This design was run with a modified .lib file in place of the original IHP SG13G2 PDK's. Gate delays, capacitances and power were changed (see the excerpt below), so these are not the results of the original IHP SG13G2. The PDK's .lef, .gds and wire RC files are unchanged.

[src/rtl/cp0_exc_ctrl.sv]
// Coprocessor-0 exception/interrupt controller beside the M stage.
// Owns SR/Cause/EPC, raises the flush/redirect request and serves mfc0/mtc0/eret.
module cp0_exc_ctrl #(
    parameter logic [31:0] PRID       = 32'h2023_0007,
    parameter logic [31:0] HANDLER_PC = 32'h0000_4180
) (
    input  logic        clk,
    input  logic        reset,
    input  logic        we,
    input  logic [4:0]  cp0_addr,
    input  logic [31:0] cp0_in,
    output logic [31:0] cp0_out,
    input  logic [31:0] vpc,
    input  logic        bd_in,
    input  logic [4:0]  exc_code_in,
    input  logic [5:0]  hw_int,
    input  logic        eret,
    output logic        req,
    output logic [31:0] epc_out,
    output logic [31:0] handler_pc
);

    localparam logic [4:0] ADDR_SR    = 5'd12;
    localparam logic [4:0] ADDR_CAUSE = 5'd13;
    localparam logic [4:0] ADDR_EPC   = 5'd14;
    localparam logic [4:0] ADDR_PRID  = 5'd15;

    logic [5:0]  sr_im_r;
    logic        sr_exl_r;
    logic        sr_ie_r;
    logic        cause_bd_r;
    logic [5:0]  cause_ip_r;
    logic [4:0]  cause_exc_r;
    logic [31:0] epc_r;

    logic [5:0]  sr_im_s;
    logic        sr_exl_s;
    logic        sr_ie_s;
    logic        cause_bd_s;
    logic [5:0]  cause_ip_s;
    logic [4:0]  cause_exc_s;
    logic [31:0] epc_s;

    logic        int_req_s;
    logic        exc_req_s;
    logic        req_s;
    logic [31:0] epc_victim_s;
    logic [31:0] sr_word_s;
    logic [31:0] cause_word_s;

    // Request decision; EXL masks both sources so nested events are dropped.
    always_comb begin
        int_req_s    = (|(hw_int & sr_im_r)) & sr_ie_r & ~sr_exl_r;
        exc_req_s    = (exc_code_in != 5'd0) & ~sr_exl_r;
        req_s        = int_req_s | exc_req_s;
        // A delay-slot victim restarts at its branch, one word earlier.
        epc_victim_s = (bd_in ? (vpc - 32'd4) : vpc) & 32'hFFFF_FFFC;
    end

    // Next-state for CP0 registers: a taken request beats mtc0 and eret.
    always_comb begin
        sr_im_s     = sr_im_r;
        sr_exl_s    = sr_exl_r;
        sr_ie_s     = sr_ie_r;
        cause_bd_s  = cause_bd_r;
        cause_exc_s = cause_exc_r;
        epc_s       = epc_r;
        cause_ip_s  = hw_int;
        if (req_s) begin
            sr_exl_s    = 1'b1;
            cause_exc_s = int_req_s ? 5'd0 : exc_code_in;
            cause_bd_s  = bd_in;
            epc_s       = epc_victim_s;
        end else begin
            if (we && (cp0_addr == ADDR_SR)) begin
                sr_im_s  = cp0_in[15:10];
                sr_exl_s = cp0_in[1];
                sr_ie_s  = cp0_in[0];
            end else if (we && (cp0_addr == ADDR_EPC)) begin
                epc_s = cp0_in;
            end else begin
                epc_s = epc_r;
            end
            // eret's clear overrides an EXL bit written by a concurrent mtc0.
            if (eret) begin
                sr_exl_s = 1'b0;
            end else begin
                sr_exl_s = sr_exl_s;
            end
        end
    end

    // CP0 state register with asynchronous active-low reset.
    always_ff @(posedge clk or negedge reset) begin
        if (!reset) begin
            sr_im_r     <= 6'd0;
            sr_exl_r    <= 1'b0;
            sr_ie_r     <= 1'b0;
            cause_bd_r  <= 1'b0;
            cause_ip_r  <= 6'd0;
            cause_exc_r <= 5'd0;
            epc_r       <= 32'd0;
        end else begin
            sr_im_r     <= sr_im_s;
            sr_exl_r    <= sr_exl_s;
            sr_ie_r     <= sr_ie_s;
            cause_bd_r  <= cause_bd_s;
            cause_ip_r  <= cause_ip_s;
            cause_exc_r <= cause_exc_s;
            epc_r       <= epc_s;
        end
    end

    // mfc0 read mux; unimplemented bits and addresses read as zero.
    always_comb begin
        sr_word_s    = {16'd0, sr_im_r, 8'd0, sr_exl_r, sr_ie_r};
        cause_word_s = {cause_bd_r, 15'd0, cause_ip_r, 3'd0, cause_exc_r, 2'd0};
        case (cp0_addr)
            ADDR_SR:    cp0_out = sr_word_s;
            ADDR_CAUSE: cp0_out = cause_word_s;
            ADDR_EPC:   cp0_out = epc_r;
            ADDR_PRID:  cp0_out = PRID;
            default:    cp0_out = 32'd0;
        endcase
    end

    assign req        = req_s;
    assign epc_out    = epc_r;
    assign handler_pc = HANDLER_PC;

endmodule

[config.mk]
export PLATFORM = ihp-sg13g2
export DESIGN_NAME = cp0_exc_ctrl
export DESIGN_NICKNAME = d
export VERILOG_FILES = /design/src/rtl/cp0_exc_ctrl.sv
export SDC_FILE = /design/constraint.sdc
export NUM_CORES = 1
export LEC_CHECK = 0
export BUFFER_PORTS_ARGS = -buffer_cell sg13g2_buf_2
export CAP_MARGIN = 5
export CORE_MARGIN = 35
export CORE_UTILIZATION = 47
export DETAILED_ROUTE_END_ITERATION = 10
export LIB_FILES = /design/modified/sg13g2_stdcell_typ_1p20V_25C.lib
export MAX_ROUTING_LAYER = Metal4
export PLACE_DENSITY = 0.79
export SLEW_MARGIN = 15
export SYNTH_ARGS = -nofsm -noshare
export SYNTH_HDL_FRONTEND = slang
export SYNTH_SLANG_ARGS = --single-unit
[constraint.sdc]
create_clock -name clk -period 1.8 [get_ports clk]
set_input_delay 0.36 -clock clk [delete_from_list [all_inputs] [get_ports clk]]
set_output_delay 0.36 -clock clk [all_outputs]
set_load 0.005 [all_outputs]
[ihp-sg13g2_excerpts/config.mk]
# Some lines of ihp-sg13g2/config.mk
# The design's config.mk overrides what is set with ?=.
export DONT_USE_CELLS += \
sg13g2_lgcp_1 \
sg13g2_sighold \
sg13g2_slgcp_1 \
sg13g2_dfrbp_2
export IO_PLACER_V ?= Metal2
export IO_PLACER_H ?= Metal3
export CORE_MARGIN ?= 17.5
export PLACE_DENSITY ?= 0.65
export MIN_ROUTING_LAYER    ?= Metal2
export MAX_ROUTING_LAYER    ?= Metal5
[ihp-sg13g2_excerpts/tech.lef]
# Some lines of ihp-sg13g2/lef/sg13g2_tech.lef
LAYER Metal2
  TYPE ROUTING ;
  DIRECTION VERTICAL ;
  PITCH 0.48 ;
  WIDTH 0.20 ;
END Metal2
LAYER Metal3
  TYPE ROUTING ;
  DIRECTION HORIZONTAL ;
  PITCH 0.42 ;
  WIDTH 0.20 ;
END Metal3
LAYER Metal4
  TYPE ROUTING ;
  DIRECTION VERTICAL ;
  PITCH 0.48 ;
  WIDTH 0.20 ;
END Metal4
LAYER Metal5
  TYPE ROUTING ;
  DIRECTION HORIZONTAL ;
  PITCH 0.42 ;
  WIDTH 0.20 ;
END Metal5
# Some lines of ihp-sg13g2/lef/sg13g2_stdcell.lef
SITE CoreSite
  CLASS CORE ;
  SIZE 0.48 BY 3.78 ;
END CoreSite
[ihp-sg13g2_excerpts/setRC.tcl]
# Some lines of ihp-sg13g2/setRC.tcl
# kohm/um and pF/um, for estimates until the routed wires are extracted.
set_layer_rc -layer Metal2 -resistance 2.53519E-03 -capacitance 1.69121E-04
set_layer_rc -layer Metal3 -resistance 1.54329E-03 -capacitance 1.82832E-04
set_layer_rc -layer Metal4 -resistance 6.31424E-04 -capacitance 1.66454E-04
set_layer_rc -layer Metal5 -resistance 6.84051E-04 -capacitance 8.57431E-05
set_wire_rc -signal -resistance 2.07259E-03 -capacitance 1.73072E-04
set_wire_rc -clock -resistance 2.48603E-03 -capacitance 1.44812E-04
[ihp-sg13g2_excerpts/modified/cells.lib]
/* modified .lib (not the original values) */
/* Excerpt of the modified library that the flow read. Cells: for some kinds of gate, the type with
   the most instances after synthesis of the first run. Some cells of the worst setup path after
   layout of the first run are included. Delay tables are given for some arcs of that path, cut to
   the rows and columns near its slews and loads. Further tables are examples, with their first few
   index points only. Everything else is left out. */
/* /design/modified/sg13g2_stdcell_typ_1p20V_25C.lib (modified) */
library (sg13g2_stdcell_typ_1p20V_25C) {
  delay_model : table_lookup;
  capacitive_load_unit (1,pf);
  leakage_power_unit : "1pW";
  time_unit : "1ns";
  voltage_unit : "1V";
  input_threshold_pct_fall : 50;
  input_threshold_pct_rise : 50;
  nom_voltage : 1.2;
  output_threshold_pct_fall : 50;
  output_threshold_pct_rise : 50;
  slew_lower_threshold_pct_fall : 20;
  slew_lower_threshold_pct_rise : 20;
  slew_upper_threshold_pct_fall : 80;
  slew_upper_threshold_pct_rise : 80;
  power_lut_template (POWER_7x7ds1) {
    variable_1 : input_transition_time;
    variable_2 : total_output_net_capacitance;
  }
  lu_table_template (TIMING_DELAY_7x7ds1) {
    variable_1 : input_net_transition;
    variable_2 : total_output_net_capacitance;
  }
  power_lut_template (passive_POWER_7x1ds1) {
    variable_1 : input_transition_time;
  }
  cell (sg13g2_a21oi_1) {
    area : 9.072;
    cell_leakage_power : 80.1339;
    pin (Y) {
      direction : "output";
      function : "!((A1*A2)+B1)";
      timing () {
        related_pin : "A1";
        timing_sense : negative_unate;
        timing_type : combinational;
        cell_rise (TIMING_DELAY_7x7ds1) {
          index_1 ("0.0186, 0.0966, 0.174");
          index_2 ("0.001, 0.0234, 0.039");
          values ( \
            "0.064267, 0.244823, 0.368168", \
            "0.0995275, 0.289292, 0.413218", \
            "0.118829, 0.326679, 0.452182" \
          );
        }
      }
    }
    pin (A1) {
      direction : "input";
      capacitance : 0.00427977;
    }
    pin (A2) {
      direction : "input";
      capacitance : 0.00433028;
    }
    pin (B1) {
      direction : "input";
      capacitance : 0.00408717;
    }
  }
  cell (sg13g2_and2_1) {
    area : 9.072;
    cell_leakage_power : 101.831;
    pin (X) {
      direction : "output";
      function : "(A*B)";
      timing () {
        related_pin : "B";
        timing_sense : positive_unate;
        timing_type : combinational;
        cell_rise (TIMING_DELAY_7x7ds1) {
          index_1 ("0.0186, 0.0966");
          index_2 ("0.001, 0.0234");
          values ( \
            "0.0914151, 0.180222", \
            "0.131299, 0.221124" \
          );
        }
      }
    }
    pin (A) {
      direction : "input";
      capacitance : 0.00383927;
    }
    pin (B) {
      direction : "input";
      capacitance : 0.00382954;
    }
  }
  cell (sg13g2_buf_1) {
    area : 7.2576;
    cell_leakage_power : 51.849;
    pin (X) {
      direction : "output";
      function : "A";
    }
    pin (A) {
      direction : "input";
      capacitance : 0.00296504;
    }
  }
  cell (sg13g2_buf_2) {
    area : 9.072;
    pin (X) {
      direction : "output";
      function : "A";
      timing () {
        related_pin : "A";
        timing_sense : positive_unate;
        timing_type : combinational;
        cell_rise (TIMING_DELAY_7x7ds1) {
          index_1 ("0.0186, 0.0966, 0.174");
          index_2 ("0.001, 0.0468, 0.078");
          values ( \
            "0.0667213, 0.15018, 0.202261", \
            "0.111275, 0.19602, 0.248044", \
            "0.140102, 0.226611, 0.278713" \
          );
        }
        cell_fall (TIMING_DELAY_7x7ds1) {
          index_1 ("0.0186, 0.0966");
          index_2 ("0.001, 0.0468, 0.078");
          values ( \
            "0.0726468, 0.145856, 0.18767", \
            "0.115821, 0.190577, 0.232493" \
          );
        }
      }
    }
    pin (A) {
      direction : "input";
      capacitance : 0.00343123;
    }
  }
  cell (sg13g2_buf_4) {
    area : 14.5152;
    pin (X) {
      direction : "output";
      function : "A";
      timing () {
        related_pin : "A";
        timing_sense : positive_unate;
        timing_type : combinational;
        cell_rise (TIMING_DELAY_7x7ds1) {
          index_1 ("0.0186, 0.0966, 0.174");
          index_2 ("0.001, 0.0936");
          values ( \
            "0.0843266, 0.174302", \
            "0.133949, 0.225331", \
            "0.169062, 0.263387" \
          );
        }
      }
    }
    pin (A) {
      direction : "input";
      capacitance : 0.00484982;
    }
  }
  cell (sg13g2_dfrbpq_1) {
    area : 48.9888;
    cell_leakage_power : 204.206;
    pin (Q) {
      direction : "output";
      function : "IQ";
      timing () {
        related_pin : "CLK";
        timing_sense : non_unate;
        timing_type : rising_edge;
        cell_rise (TIMING_DELAY_7x7ds1) {
          index_1 ("0.0186, 0.0966");
          index_2 ("0.001, 0.0234, 0.039");
          values ( \
            "0.137555, 0.194969, 0.233087", \
            "0.170617, 0.228538, 0.266758" \
          );
        }
      }
    }
    pin (CLK) {
      direction : "input";
      capacitance : 0.00288047;
      internal_power () {
        rise_power (passive_POWER_7x1ds1) {
          index_1 ("0.0186, 0.0966, 0.174");
          values ( \
            "0.0206575, 0.0199351, 0.0199845" \
          );
        }
      }
    }
    pin (D) {
      direction : "input";
      capacitance : 0.0014764;
    }
    pin (RESET_B) {
      direction : "input";
      capacitance : 0.00529013;
    }
    ff (IQ,IQN) {
      clear : "RESET_B'";
      clocked_on : "CLK";
      next_state : "D";
    }
  }
  cell (sg13g2_inv_1) {
    area : 5.4432;
    cell_leakage_power : 42.8422;
    pin (Y) {
      direction : "output";
      function : "!(A)";
      timing () {
        related_pin : "A";
        timing_sense : negative_unate;
        timing_type : combinational;
        cell_rise (TIMING_DELAY_7x7ds1) {
          index_1 ("0.0966, 0.174, 0.3294");
          index_2 ("0.001, 0.0234");
          values ( \
            "0.0557668, 0.178331", \
            "0.069243, 0.225442", \
            "0.08603, 0.298322" \
          );
        }
      }
    }
    pin (A) {
      direction : "input";
      capacitance : 0.00367034;
    }
  }
  cell (sg13g2_mux2_1) {
    area : 18.144;
    cell_leakage_power : 100.999;
    pin (X) {
      direction : "output";
      function : "(!S*A0)+(S*A1)";
      timing () {
        related_pin : "A0";
        timing_sense : positive_unate;
        timing_type : combinational;
        cell_rise (TIMING_DELAY_7x7ds1) {
          index_1 ("0.0186, 0.0966, 0.174");
          index_2 ("0.001, 0.0234");
          values ( \
            "0.108867, 0.206182", \
            "0.157805, 0.255578", \
            "0.191107, 0.290111" \
          );
        }
      }
      internal_power () {
        related_pin : "S";
        rise_power (POWER_7x7ds1) {
          index_1 ("0.0186, 0.0966, 0.174");
          index_2 ("0.001, 0.0234");
          values ( \
            "0.0126167, 0.0131457", \
            "0.0124897, 0.012992", \
            "0.0124464, 0.0128502" \
          );
        }
      }
    }
    pin (A0) {
      direction : "input";
      capacitance : 0.00342008;
    }
    pin (A1) {
      direction : "input";
      capacitance : 0.00354807;
    }
    pin (S) {
      direction : "input";
      capacitance : 0.00621188;
    }
  }
  cell (sg13g2_nand2_1) {
    area : 7.2576;
    cell_leakage_power : 37.373;
    pin (Y) {
      direction : "output";
      function : "!(A*B)";
      internal_power () {
        related_pin : "B";
        rise_power (POWER_7x7ds1) {
          index_1 ("0.0186, 0.0966");
          index_2 ("0.001, 0.0234, 0.039");
          values ( \
            "0.00391303, 0.00420899, 0.00415948", \
            "0.00360701, 0.00393591, 0.00394634" \
          );
        }
      }
    }
    pin (A) {
      direction : "input";
      capacitance : 0.00369399;
    }
    pin (B) {
      direction : "input";
      capacitance : 0.00381199;
    }
  }
  cell (sg13g2_nand3b_1) {
    area : 12.7008;
    pin (Y) {
      direction : "output";
      function : "!(!A_N*B*C)";
      timing () {
        related_pin : "A_N";
        timing_sense : positive_unate;
        timing_type : combinational;
        cell_fall (TIMING_DELAY_7x7ds1) {
          index_1 ("0.0186, 0.0966");
          index_2 ("0.001, 0.0234");
          values ( \
            "0.0761481, 0.214057", \
            "0.107709, 0.245637" \
          );
        }
      }
    }
    pin (A_N) {
      direction : "input";
      capacitance : 0.00284488;
    }
    pin (B) {
      direction : "input";
      capacitance : 0.00380556;
    }
    pin (C) {
      direction : "input";
      capacitance : 0.003827;
    }
  }
  cell (sg13g2_nor2_1) {
    area : 7.2576;
    cell_leakage_power : 63.0219;
    pin (Y) {
      direction : "output";
      function : "!(A+B)";
    }
    pin (A) {
      direction : "input";
      capacitance : 0.0035576;
    }
    pin (B) {
      direction : "input";
      capacitance : 0.0034153;
    }
  }
  cell (sg13g2_nor2_2) {
    area : 10.8864;
    pin (Y) {
      direction : "output";
      function : "!(A+B)";
      timing () {
        related_pin : "B";
        timing_sense : negative_unate;
        timing_type : combinational;
        cell_rise (TIMING_DELAY_7x7ds1) {
          index_1 ("0.0186, 0.0966");
          index_2 ("0.001, 0.0234, 0.039");
          values ( \
            "0.03572, 0.114215, 0.166721", \
            "0.0593226, 0.153228, 0.206914" \
          );
        }
      }
    }
    pin (A) {
      direction : "input";
      capacitance : 0.00678988;
    }
    pin (B) {
      direction : "input";
      capacitance : 0.00655705;
    }
  }
  cell (sg13g2_o21ai_1) {
    area : 9.072;
    cell_leakage_power : 67.1192;
    pin (Y) {
      direction : "output";
      function : "!((A1+A2)*B1)";
      timing () {
        related_pin : "A1";
        timing_sense : negative_unate;
        timing_type : combinational;
        cell_rise (TIMING_DELAY_7x7ds1) {
          index_1 ("0.0186, 0.0966");
          index_2 ("0.001, 0.0234, 0.039");
          values ( \
            "0.0888992, 0.297424, 0.440209", \
            "0.126813, 0.340523, 0.483684" \
          );
        }
      }
    }
    pin (A1) {
      direction : "input";
      capacitance : 0.00428187;
    }
    pin (A2) {
      direction : "input";
      capacitance : 0.00424256;
    }
    pin (B1) {
      direction : "input";
      capacitance : 0.00407623;
    }
  }
  cell (sg13g2_or4_1) {
    area : 14.5152;
    cell_leakage_power : 105.493;
    pin (X) {
      direction : "output";
      function : "(A+B+C+D)";
      timing () {
        related_pin : "A";
        timing_sense : positive_unate;
        timing_type : combinational;
        cell_rise (TIMING_DELAY_7x7ds1) {
          index_1 ("0.0186, 0.0966");
          index_2 ("0.001, 0.0234, 0.039");
          values ( \
            "0.0736295, 0.149538, 0.1977", \
            "0.120587, 0.196329, 0.244507" \
          );
        }
      }
    }
    pin (A) {
      direction : "input";
      capacitance : 0.00341596;
    }
    pin (B) {
      direction : "input";
      capacitance : 0.00329624;
    }
    pin (C) {
      direction : "input";
      capacitance : 0.00325299;
    }
    pin (D) {
      direction : "input";
      capacitance : 0.00314462;
    }
  }
  cell (sg13g2_tiehi) {
    area : 7.2576;
    cell_leakage_power : 38.9043;
    pin (L_HI) {
      direction : "output";
      function : "1";
    }
  }
  cell (sg13g2_xnor2_1) {
    area : 14.5152;
    cell_leakage_power : 148.023;
    pin (Y) {
      direction : "output";
      function : "!(A^B)";
      timing () {
        related_pin : "A";
        timing_sense : non_unate;
        timing_type : combinational;
        cell_rise (TIMING_DELAY_7x7ds1) {
          index_1 ("0.0186, 0.0966, 0.174");
          index_2 ("0.001, 0.0234, 0.039");
          values ( \
            "0.0663632, 0.227426, 0.337143", \
            "0.0999641, 0.266671, 0.376832", \
            "0.120838, 0.300568, 0.41168" \
          );
        }
      }
    }
    pin (A) {
      direction : "input";
      capacitance : 0.00618397;
    }
    pin (B) {
      direction : "input";
      capacitance : 0.00559714;
    }
  }
}
Results with the modified .lib:
---- Word-level counts from Yosys, hierarchy flattened ----
Cells that the tools add are included.
storage, ports and cells
  register bits ........................... 52
  output and inout port bits .............. 97
  word-level logic and storage cells ...... 37
cells by class
  add/sub/neg operators ................... 1
  equality and inequality tests ........... 5
  multiplexer cells ....................... 9
  bitwise logic cells ..................... 7
  reduce and logical (&&, ||, !) cells .... 8
operator list
  cell                                                  number
  2-to-1 mux 32 bit                                     4
  one-hot mux 32 bit (4 select lines)                   1
  subtractor 32 x 3 -> 32 bit (second input constant)   1
  equality test 5 x 4 -> 1 bit (second input constant)  4
  AND 6 bit                                             1
  OR reduction 6 bit                                    1
  2-to-1 mux 5 bit                                      1
  nonzero test 5 bit                                    1
  AND reduction 2 bit                                   2
  AND 1 bit                                             3
  2-to-1 mux 1 bit                                      3
  nonzero test 3 bit                                    1
  logical AND 1 bit                                     2
  != test 2 bit (second input constant)                 1
  inverter 1 bit                                        2
  nonzero test 2 bit                                    1
  bitwise OR 1 bit                                      1

---- Longest topological paths before layout ----
Gate-level depths: netlist of the first run.
  depth in word-level cells ............... 7
  mapped depth ............................ 8

---- Worst setup path before layout of the first run ----
OpenSTA, ideal clock, no wires.
  path type ............................... in2out
  start point ............................. input cp0_addr[4]
  end point ............................... output cp0_out[19]
  data arrival time ....................... 1.267 ns
  required time ........................... 1.440 ns
  path slack .............................. 0.173 ns
  stages .................................. 7
  buffers on the path ..................... 2
  cells stage by stage .................... nand3b_1 > buf_4 > inv_1 > nand2_1 > nor2_2 > buf_2 > and2_1
between the ends
  word-level cells in the longest chain between the ends .. 2
RTL lines
  element                                  RTL line  RTL
  start: declaration                       10        input logic [4:0] cp0_addr,
  equality test 5 x 4 -> 1 bit             118       case (cp0_addr)
  one-hot mux 32 bit (4 select lines) (*)  118
  end: declaration                         12        output logic [31:0] cp0_out,
Mark *: on every way between the ends. The rest lies on a longest branch, timed or not.

---- Worst setup path in the final report of the first run ----
  start point ............................. input cp0_addr[4]
  end point ............................... output cp0_out[22]
The elaborated chain is that of the path after synthesis.

---- Use of the excerpt's cells after synthesis of the first run ----
cells by type
  library cell      number  total area (um^2)
  dfrbpq_1          52      2547.4
  nand2_1           43      312.1
  mux2_1            42      762.0
  buf_1             36      261.3
  o21ai_1           34      308.4
  a21oi_1           21      190.5
  nor2_1            18      130.6
  and2_1            15      136.1
  inv_1             15      81.6
  xnor2_1           13      188.7
  buf_2             7       63.5
  buf_4             4       58.1
  or4_1             4       58.1
  nand3b_1          3       38.1
  nor2_2            2       21.8
  tiehi             1       7.3
  other types (22)  88      1133.4
  total             398     6299.0

---- Cell delays on the worst setup path of the routed design of the first run ----
Loads are pin plus wire capacitance. Wire resistance can move a delay away from a plain table lookup.
launch
  path type ............................... in2out
  input arrival ........................... 0.3600 ns
arcs
  library cell  arc     edge in and out  wire delay to the input (ns)  slew at the input (ns)  output load (pF)  cell delay (ns)  output arrival (ns)
  buf_2         A->X    fall->fall       0.0001                        0.0002                  0.0042            0.0676           0.4277
  nand3b_1      A_N->Y  fall->fall       0.0000                        0.0232                  0.0209            0.2006           0.6283
  inv_1         A->Y    fall->rise       0.0003                        0.1923                  0.0052            0.1020           0.7305
  nand2_1       B->Y    rise->fall       0.0000                        0.0808                  0.0106            0.0989           0.8295
  nor2_2        B->Y    fall->rise       0.0000                        0.0816                  0.0184            0.1253           0.9548
  buf_4         A->X    rise->rise       0.0004                        0.1135                  0.0544            0.1940           1.1492
  and2_1        B->X    rise->rise       0.0015                        0.0845                  0.0052            0.1417           1.2924
  buf_2         A->X    rise->rise       0.0000                        0.0451                  0.0138            0.1051           1.3975
at the end point
  data arrival time ....................... 1.3978 ns
  required time ........................... 1.4400 ns
  path slack .............................. 0.0422 ns

Results with the modified .lib:
==> metrics, run 1 <==
status=finished, final reports clean; P_leak=208 nW; Vias=3348; later-pin clock latency in the skew report=0.30 ns; Diodes inserted=0; share of the synthesized area in the top cell type=0.404; MaxCap Viol Count=0; GR Overflow Total=0; Mapped Cells=398; max-fanout violation count=0; I/O Buffers=147; Via-to-Cell Ratio=5.64; Starting Density=0.497; Bufs on Longest Clock Path=2; Synth Register Bits=52; die boundary height=186 µm; commonest non-fill, non-tap cell in the layout=buf_2; most frequent CP cell=buf_2; Critical Path, Cell by Cell=buf_2 > nand3b_1 > inv_1 > nand2_1 > nor2_2 > buf_4 > and2_1 > buf_2; DR WL Metal4=around 380 µm; final hold violation count=0; WL/cell=32.9 µm; CTS tree=done; RSZ-0062 raised after global routing=true; Metal2 WL=10.2 mm; Fillers=671; Total Routed Length=19.5 mm; top cells by area, synth=dfrbpq_1 (40%), mux2_1 (12%), nand2_1 (5.0%), o21ai_1 (4.9%), buf_1 (4.1%); Inserted Clock Buffers=9; Final Wtd Congestion=0.760; Setup crit start kind=primary input; Remaining DRCs=0; fin crit period=approximately 1.8 ns; Die Footprint=34500 µm²; Final Instance Count excl. Fillers=594; Net count, final=677; vias in the first global route=about 3500; Die W=186 µm; aggregate negative setup slack=0 ns; sequential cell area fraction in the yosys report=0.404; Well-Tap Cells=0; leading area contributor after synthesis=dfrbpq_1; max-slew violations=0; synth warn=1; fin crit share=0.977; Worst path slowest cell=nand3b_1; placed instance count=about 580; total I/O pin count=182; Final Skew=around 0.0095 ns; slowest stage delay, CP=0.20 ns; Most used DFF post-synth=dfrbpq_1; Layout area overhead=27.7%; Min Hold Slack=between 0.15 and 0.2 ns; Synth cell types=38; Worst VDD drop=17.2 mV; Crit Path Max Fanout=7; Required @ worst endpoint=roughly 1.4 ns; Worst-path clk slew=roughly 0.06 ns; share of cells above drive strength 1=0.325; CTS HTree Levels=3; Power per Cell Area=between 800 and 900 nW/µm²; commonest cells after routing, fill and taps aside=buf_2 (157), dfrbpq_1 (52), buf_1 (45); row count=29; Root Driver=buf_4; DRT antenna net count=0; Rel. slew slack=0.871; DRT iter0 DRCs=99; Syn Area/Cell=15.8 µm²; Slew @ Worst Pin=roughly 0.32 ns; Metal3 Wirelength=8.98 mm; DR pass1 iterations=4; HP Class=primary input to flip-flop; critical path type=primary input to primary output; Setup violations, final=0; post-DP HPWL=17.1 mm; initial antenna violation count=0; first-pass GRT wire length=27.1 mm; core box area=approximately 13000 µm²; crit end category=primary output; Mapped Area=6300 µm²; pin count of the biggest net entering global routing=9; total global-route track usage=0.101; Worst EP arrival=1.40 ns; Sink Count=52; fmax=~0.57 GHz
-- metal layers --
layer / track usage / part of all wire
Metal3: 0.120 / 0.46
Metal2: 0.178 / 0.52
Metal4: 0 / 0.020
Metal5: - / 0
-- logic make-up (layout without fill, tap and decap cells) --
kind of cell / Yosys count / count (layout) / synth area share
and+or+nand+nor: 135 / 135 / 0.207
AOI/OAI and AO/OA: 79 / 79 / 0.123
buffers and inverters: 67 / 233 / 0.0925
DFF: 52 / 52 / 0.404
muxes: 43 / 43 / 0.124
xor gates and xnor gates: 20 / 20 / 0.0461
other: 2 / 32 / 0.00230
-- worst paths after layout --
check | to | depth (start not counted) | from | slack (ns)
hold / removal | cause_ip_r[3] | 1 | hw_int[3] | 0.16
max in group asynchronous | cause_exc_r[3] | 4 | reset | 0.74
setup / recovery | cp0_out[22] | 8 | cp0_addr[4] | 0.04
hold reg to reg | cause_exc_r[3] | 2 | cause_exc_r[3] | 0.29
min in group asynchronous | epc_out[18] | 1 | reset | 0.27
setup reg to reg | sr_im_r[1] | 8 | sr_im_r[0] | 0.13
-- sequential cells by signal, summed over array words and instances, names as in the netlist --
name / flops
cause_bd_r: 1
cause_exc_r: 5
cause_ip_r: 6
epc_out: 32
sr_exl_r: 1
sr_ie_r: 1
sr_im_r: 6
-- metrics by stage --
stage / utilization / instance area, µm² / setup WS [ns] / total power [mW]
6_report: 0.635 / 8050 / 0.0422 / 6.56
3_3_place_gp: 0.617 / 7820 / 0.0353 / 6.00
3_5_place_dp: 0.617 / 7830 / -0.000312 / 6.05
5_1_grt: 0.635 / 8050 / -0.0470 / 6.80
2_1_floorplan: - / 6520 / 0.173 / 5.35
4_1_cts: 0.630 / 7990 / 0.0104 / 6.54
-- synthesized netlist by cell type (2+ instances only) --
cell,number
nand3b_1,3
and2_1,15
buf_2,7
nor4_1,3
o21ai_1,34
nor3_1,6
nor4_2,8
mux2_1,42
buf_1,36
nor2b_1,9
a22oi_1,17
nor2_2,2
buf_4,4
nor2_1,18
dfrbpq_1,52
xnor2_1,13
xor2_1,7
a21oi_1,21
nand2_1,43
buf_8,5
or4_1,4
a21o_1,5
nand4_1,6
nor3_2,2
nand2b_1,5
nand3_1,5
inv_1,15
-- critical path, delay by kind of cell --
family | cells | cell delay [ns]
AND/OR/NAND/NOR | 4 | 0.57
buffers and inverters | 4 | 0.47
-- timing repair --
action	in CTS	in global routing
gates resized for setup	0	4
endpoints found under the hold margin	0	0
hold buffers	0	0
setup buffers	0	6
endpoints found under the setup margin	0	15
-- layout make-up --
| class | count | area, µm² | share of cell area |
|---|---|---|---|
| multi-input cells | 277 | 3160 | 0.392 |
| inverters | 15 | 83.5 | 0.0104 |
| repair buffers | 205 | 1870 | 0.232 |
| flip-flops and latches | 52 | 2550 | 0.317 |
| tie cells | 32 | 232 | 0.0289 |
| clock buffers | 13 | 160 | 0.0198 |
-- where the power goes --
part           switching [mW]  internal, mW
Sequential              0.252          4.04
Combinational           0.740          1.00
Clock                   0.268         0.255
Note: power is estimated with default switching activity, not from simulation.
==> run 2: changes to the inputs <==
Settings changed: CAP_MARGIN 5 to 20, SETUP_SLACK_MARGIN set to 0.5.
Results with the modified .lib:
==> metrics, run 2 (synthesized netlist as in run 1, its figures left out) <==
status=finished, final reports clean; P_leak=185 nW (-11%); Power per Cell Area=780 nW/µm² (-4.4%); MaxCap Viol Count=0 (unchanged); Inserted Clock Buffers=9 (unchanged); Sink Count=52 (unchanged); commonest non-fill, non-tap cell in the layout=buf_2; initial antenna violation count=0 (unchanged); Final Skew=0.0116 ns (+0.00216 ns); total power=6.95 mW (+6.0%); most frequent CP cell=buf_2; DR pass1 iterations=4 (unchanged); Crit Path Max Fanout=5 (-2); DRT iter0 DRCs=175 (+77%); Well-Tap Cells=0 (unchanged); HP Class=primary input to flip-flop; Layout area overhead=41.6%; cell internal pwr=5.56 mW (+4.8%); Setup violations, final=0 (unchanged); Metal2 WL=11.6 mm (+14%); GR Overflow Total=0 (unchanged); Worst-path clk slew=0.07 ns (about the same); first-pass GRT wire length=28.4 mm (+5.0%); Bufs on Longest Clock Path=2 (unchanged); slowest stage delay, CP=0.18 ns (-0.02 ns); RSZ-0062 raised after global routing=true; Vias=3556 (+6.2%); Total Routed Length=21.2 mm (+8.5%); DRT antenna net count=0 (unchanged); Critical Path, Cell by Cell=a22oi_1 > nand3_1 > buf_1 > buf_1 > buf_1 > buf_2 > buf_2 > buf_2 > buf_2 > buf_2 > buf_2 > nand2_2 > nand2_2 > o21ai_1; Setup crit start kind=flip-flop; P_sw=1.40 mW (+11%); final setup margin=0.0653 ns (+0.0231 ns); critical path type=flip-flop to flip-flop; row count=29 (unchanged); CTS HTree Levels=3 (unchanged); Net count, final=702 (+3.7%); Diodes inserted=0 (unchanged); post-DP HPWL=17.2 mm (+0.31%); Final Wtd Congestion=0.745 (-2.0%); DR WL Metal4=610 µm (+59%); Metal3 Wirelength=8.98 mm (about the same); Remaining DRCs=0 (unchanged); Root Driver=buf_4; fmax=0.576 GHz (+1.3%); Fillers=594 (-11%); vias in the first global route=3504 (+1.2%); fin crit period=1.73 ns (-0.0231 ns); die boundary height=186 µm (unchanged); Required @ worst endpoint=1.97 ns (+0.53 ns); fin crit share=0.964 (-0.0129); WL/cell=34.2 µm (+4.1%); max reg flops=32 (unchanged); Die W=186 µm (unchanged); max-fanout violation count=0 (unchanged); final hold violation count=0 (unchanged); total I/O pin count=182 (unchanged); CTS tree=done; crit end category=flip-flop; Worst VDD drop=7.95 mV (-54%); later-pin clock latency in the skew report=0.31 ns (about the same); total global-route track usage=0.107 (+0.00561); Comb pwr share=0.304 (+0.038); Setup WS pre-CTS=0.0250 ns (+0.0254 ns); Starting Density=0.497 (unchanged); core box area=12700 µm² (unchanged); max-slew violations=0 (unchanged); Slew @ Worst Pin=0.299 ns (-0.0245 ns); Worst EP arrival=1.91 ns (+0.51 ns); Die Footprint=34500 µm² (unchanged); commonest cells after routing, fill and taps aside=buf_2 (158), dfrbpq_1 (46), buf_1 (44); Sw Share=0.201 (+0.00911); Worst path slowest cell=dfrbpq_2; pin count of the biggest net entering global routing=9 (unchanged); clock power share=0.077 (-0.003); Rel. slew slack=0.881 (+0.00977); Hold Buf Count CTS=0 (unchanged); power share of the sequential group=0.619 (-0.036); Via-to-Cell Ratio=5.74 (+1.9%); I/O Buffers=147 (unchanged); share of cells above drive strength 1=0.410 (+0.0854)
## run 2: area by class of cell
type                            count  area, µm²  share of cell area
Timing Repair Buffer              230       2590               0.291
Clock buffer                       13        160              0.0179
Multi-Input combinational cell    277       3270               0.367
Sequential cell                    52       2560               0.287
Tie cell                           32        232              0.0260
Inverter                           15        105              0.0118
## run 2: path summary, 6_finish.rpt
| path | startpoint | endpoint | slack [ns] | depth (start not counted) |
|---|---|---|---|---|
| setup / recovery | sr_im_r[2] | cause_exc_r[1] | 0.07 | 14 |
| hold / removal | hw_int[2] | cause_ip_r[2] | 0.15 | 1 |
| setup reg to reg | sr_im_r[2] | cause_exc_r[1] | 0.07 | 14 |
| hold reg to reg | cause_exc_r[3] | cause_exc_r[3] | 0.30 | 2 |
| max in group asynchronous | reset | sr_im_r[0] | 0.95 | 3 |
| min in group asynchronous | reset | epc_out[26] | 0.35 | 1 |
## run 2: worst max-delay path, delay by kind of cell (launching register included)
kind	cells	cell delay (ns)
flip-flops	1	0.18
AND/OR/NAND/NOR	3	0.29
AO/OA/AOI/OAI	2	0.26
buffers and inverters	9	0.86
## run 2: what timing repair did
action / in CTS / in global routing
gates resized for setup: 50 / 44
setup buffers: 25 / 5
endpoints found under the setup margin: 74 / 79
pin swaps: 14 / 14
## run 2: routing by layer
layer | up-vias | GRT usage | part of all wire
Metal5 | - | - | 0
Metal4 | 0 | 0 | 0.029
Metal3 | 114 | 0.119 | 0.42
Metal2 | 1639 | 0.197 | 0.55
Metal1 | 1803 | - | -
## run 2: per-stage QoR
| step | setup TNS [ns] | util | cells | cell area [µm²] | hold WS, ns |
|---|---|---|---|---|---|
| 4_1_cts | 0 | 0.680 | 614 | 8620 | 0.136 |
| 5_1_grt | -0.00265 | 0.703 | 619 | 8920 | 0.113 |
| 6_report | 0 | 0.703 | 619 | 8920 | 0.148 |
| 2_1_floorplan | 0 | - | 428 | 6790 | 0.261 |
| 3_3_place_gp | 0 | 0.626 | 576 | 7940 | 0.273 |
| 3_5_place_dp | 0 | 0.626 | 576 | 7940 | 0.279 |
## run 2: power groups by stage
| stage | combinational [mW] | sequential (mW) | clock (mW) |
|---|---|---|---|
| 3_3_place_gp | 1.73 | 4.33 | 0 |
| 3_5_place_dp | 1.77 | 4.35 | 0 |
| 4_1_cts | 2.00 | 4.30 | 0.541 |
| 5_1_grt | 2.27 | 4.33 | 0.583 |
| 2_1_floorplan | 1.23 | 4.28 | 0 |
| 6_report | 2.11 | 4.30 | 0.535 |
==> run 3: changes to the inputs <==
--- a/config.mk
+++ b/config.mk
@@ -7,3 +7,2 @@
 export LEC_CHECK = 0
-export BUFFER_PORTS_ARGS = -buffer_cell sg13g2_buf_2
 export CAP_MARGIN = 20
@@ -12,5 +11,5 @@
 export DETAILED_ROUTE_END_ITERATION = 10
+export DONT_BUFFER_PORTS = 1
 export LIB_FILES = /design/modified/sg13g2_stdcell_typ_1p20V_25C.lib
 export MAX_ROUTING_LAYER = Metal4
-export PLACE_DENSITY = 0.79
 export SETUP_SLACK_MARGIN = 0.5
--- a/constraint.sdc
+++ b/constraint.sdc
@@ -3,2 +3,2 @@
 set_output_delay 0.36 -clock clk [all_outputs]
-set_load 0.005 [all_outputs]
+set_load 0.1 [all_outputs]
Results with the modified .lib:
==> metrics, run 3 (synthesized netlist as in run 1, its figures left out) <==
pin count of the biggest net entering global routing=53 (+44); Diodes inserted=0 (unchanged); Worst EP arrival=1.92 ns (about the same); total I/O pin count=182 (unchanged); Remaining DRCs=0 (unchanged); total global-route track usage=0.101 (-0.00565); HP Class=primary input to flip-flop; DRT antenna net count=0 (unchanged); initial antenna violation count=0 (unchanged); Min Hold Slack=0.0778 ns (-0.0704 ns); first-pass GRT wire length=26.6 mm (-6.5%); Die Footprint=34500 µm² (unchanged); Reg area=2550 µm² (-0.21%); later-pin clock latency in the skew report=0.30 ns (about the same); DR pass1 iterations=4 (unchanged); Crit. Startpoint=sr_im_r[3]; Crit Path Max Fanout=7 (+2); I/O Buffers=0 (-100%); commonest cells after routing, fill and taps aside=dfrbpq_1 (49), buf_8 (49), mux2_1 (42); max-slew violations=0 (unchanged); worst reg-to-reg setup slack=0.07 ns (about the same); fmax=0.579 GHz (+0.52%); Starting Density=0.497 (unchanged); Final Wtd Congestion=0.759 (+1.9%); Setup violations, final=0 (unchanged); Total Routed Length=19.4 mm (-8.3%); Hold Buf Count CTS=0 (unchanged); fin area=8780 µm² (-1.5%); MaxCap Viol Count=0 (unchanged); P_sw=2.78 mW (+99%); hold path startpoint=hw_int[4]; vias in the first global route=3166 (-9.6%); clock power share=0.060 (-0.017); fin crit share=0.959 (-0.00501); DRT iter0 DRCs=127 (-27%); Vias=2986 (-16%); total power=8.89 mW (+28%); crit end category=flip-flop; Sw Share=0.313 (+0.112); Slew @ Worst Pin=0.415 ns (+0.117 ns); status=finished, final reports clean; P_leak=197 nW (+6.4%); Placed Area=7570 µm² (-4.7%); Rel. slew slack=0.834 (-0.0465); die boundary height=186 µm (unchanged); Via-to-Cell Ratio=5.80 (+0.93%); Inserted Clock Buffers=9 (unchanged); Setup crit start kind=flip-flop; Required @ worst endpoint=2.00 ns (+0.03 ns); core box area=12700 µm² (unchanged); share of cells above drive strength 1=0.406 (-0.00451); Multi-input gate area=3410 µm² (+4.3%); final setup margin=0.0744 ns (+0.00901 ns); GR Overflow Total=0 (unchanged); CTS tree=done; Worst VDD drop=16.0 mV (+100%); max-fanout violation count=0 (unchanged); Net count, final=598 (-15%); RSZ-0062 raised after global routing=true; Well-Tap Cells=0 (unchanged); Final Skew=0.00505 ns (-0.00657 ns); Worst-path clk slew=0.06 ns (about the same); row count=29 (unchanged); Comb pwr share=0.442 (+0.138); post-DP HPWL=16.2 mm (-5.7%); final hold violation count=0 (unchanged); WL/cell=37.7 µm (+10%); Root Driver=buf_4; Power per Cell Area=1010 nW/µm² (+30%); max reg flops=32 (unchanged); Die W=186 µm (unchanged); power share of the sequential group=0.498 (-0.121); fin crit period=1.73 ns (-0.00901 ns); Bufs on Longest Clock Path=2 (unchanged); Layout area overhead=39.4%; cell internal pwr=6.11 mW (+9.9%); CTS HTree Levels=3 (unchanged); Fillers=592 (-0.34%); reg2reg start=sr_im_r[3]; Setup WS pre-CTS=-0.0266 ns (-0.0517 ns); critical path type=flip-flop to flip-flop; Sink Count=52 (unchanged); Core Util, Final=0.693 (-0.0109)
==> run 3: cell types whose count changed in the layout (fill, tap and decap cells not counted), moves of 6 or more <==
cell / previous run / this run
and2_1: 15 / 1
and2_2: 0 / 14
buf_1: 44 / 26
buf_16: 7 / 13
buf_2: 158 / 40
buf_8: 21 / 49
nand2_1: 38 / 14
nand2_2: 6 / 30
==> run 3: per-stage QoR <==
| step | std cells | TNS, ns |
|---|---|---|
| 2_1_floorplan | 428 | 0 |
| 3_3_place_gp | 474 | -0.0679 |
| 3_5_place_dp | 474 | -0.173 |
| 4_1_cts | 511 | 0 |
| 5_1_grt | 515 | -0.0224 |
| 6_report | 515 | 0 |
==> run 3: worst max-delay path, cell delays in order, from the launching register on <==
cell	delay (ns)
dfrbpq_2	0.17
a22oi_1	0.14
nand3_1	0.19
buf_1	0.16
a21oi_2	0.15
buf_1	0.13
buf_2	0.10
buf_8	0.12
nand2_2	0.18
mux2_1	0.26
==> run 3: final timing paths <==
check                                 endpoint  cells past startpoint
worst max-delay path                sr_im_r[1]                      9
worst min-delay path             cause_ip_r[4]                      0
worst max register to register      sr_im_r[1]                      9
worst min register to register  cause_exc_r[2]                      2
max in group asynchronous          epc_out[13]                      0
min in group asynchronous          epc_out[30]                      0
==> run 3: final cells by class <==
class / count / area share
Multi-Input combinational cell: 277 / 0.388
Sequential cell: 52 / 0.291
Timing Repair Buffer: 126 / 0.262
Tie cell: 32 / 0.0264
Clock buffer: 13 / 0.0182
Inverter: 15 / 0.0147
==> run 3: power by group through the flow <==
stage | Clock (mW) | Combinational (mW) | Sequential, mW
after global placement | 0 | 2.81 | 4.46
after CTS | 0.544 | 3.79 | 4.42
after global routing | 0.582 | 4.09 | 4.46
final | 0.534 | 3.93 | 4.42
after detailed placement | 0 | 2.83 | 4.46
after floorplan | 0 | 1.51 | 5.37
==> run 3: routing by layer <==
layer	track usage	vias to the layer above	wire length, µm
Metal3	0.125	33	9060
Metal5	-	-	0
Metal1	-	1594	-
Metal4	0	0	168
Metal2	0.172	1359	10200
==> run 3: timing repair <==
item	4_1_cts	5_1_grt
resized for setup	107	24
setup endpoints to repair	98	79
setup buffers	24	4
pin swaps	15	15
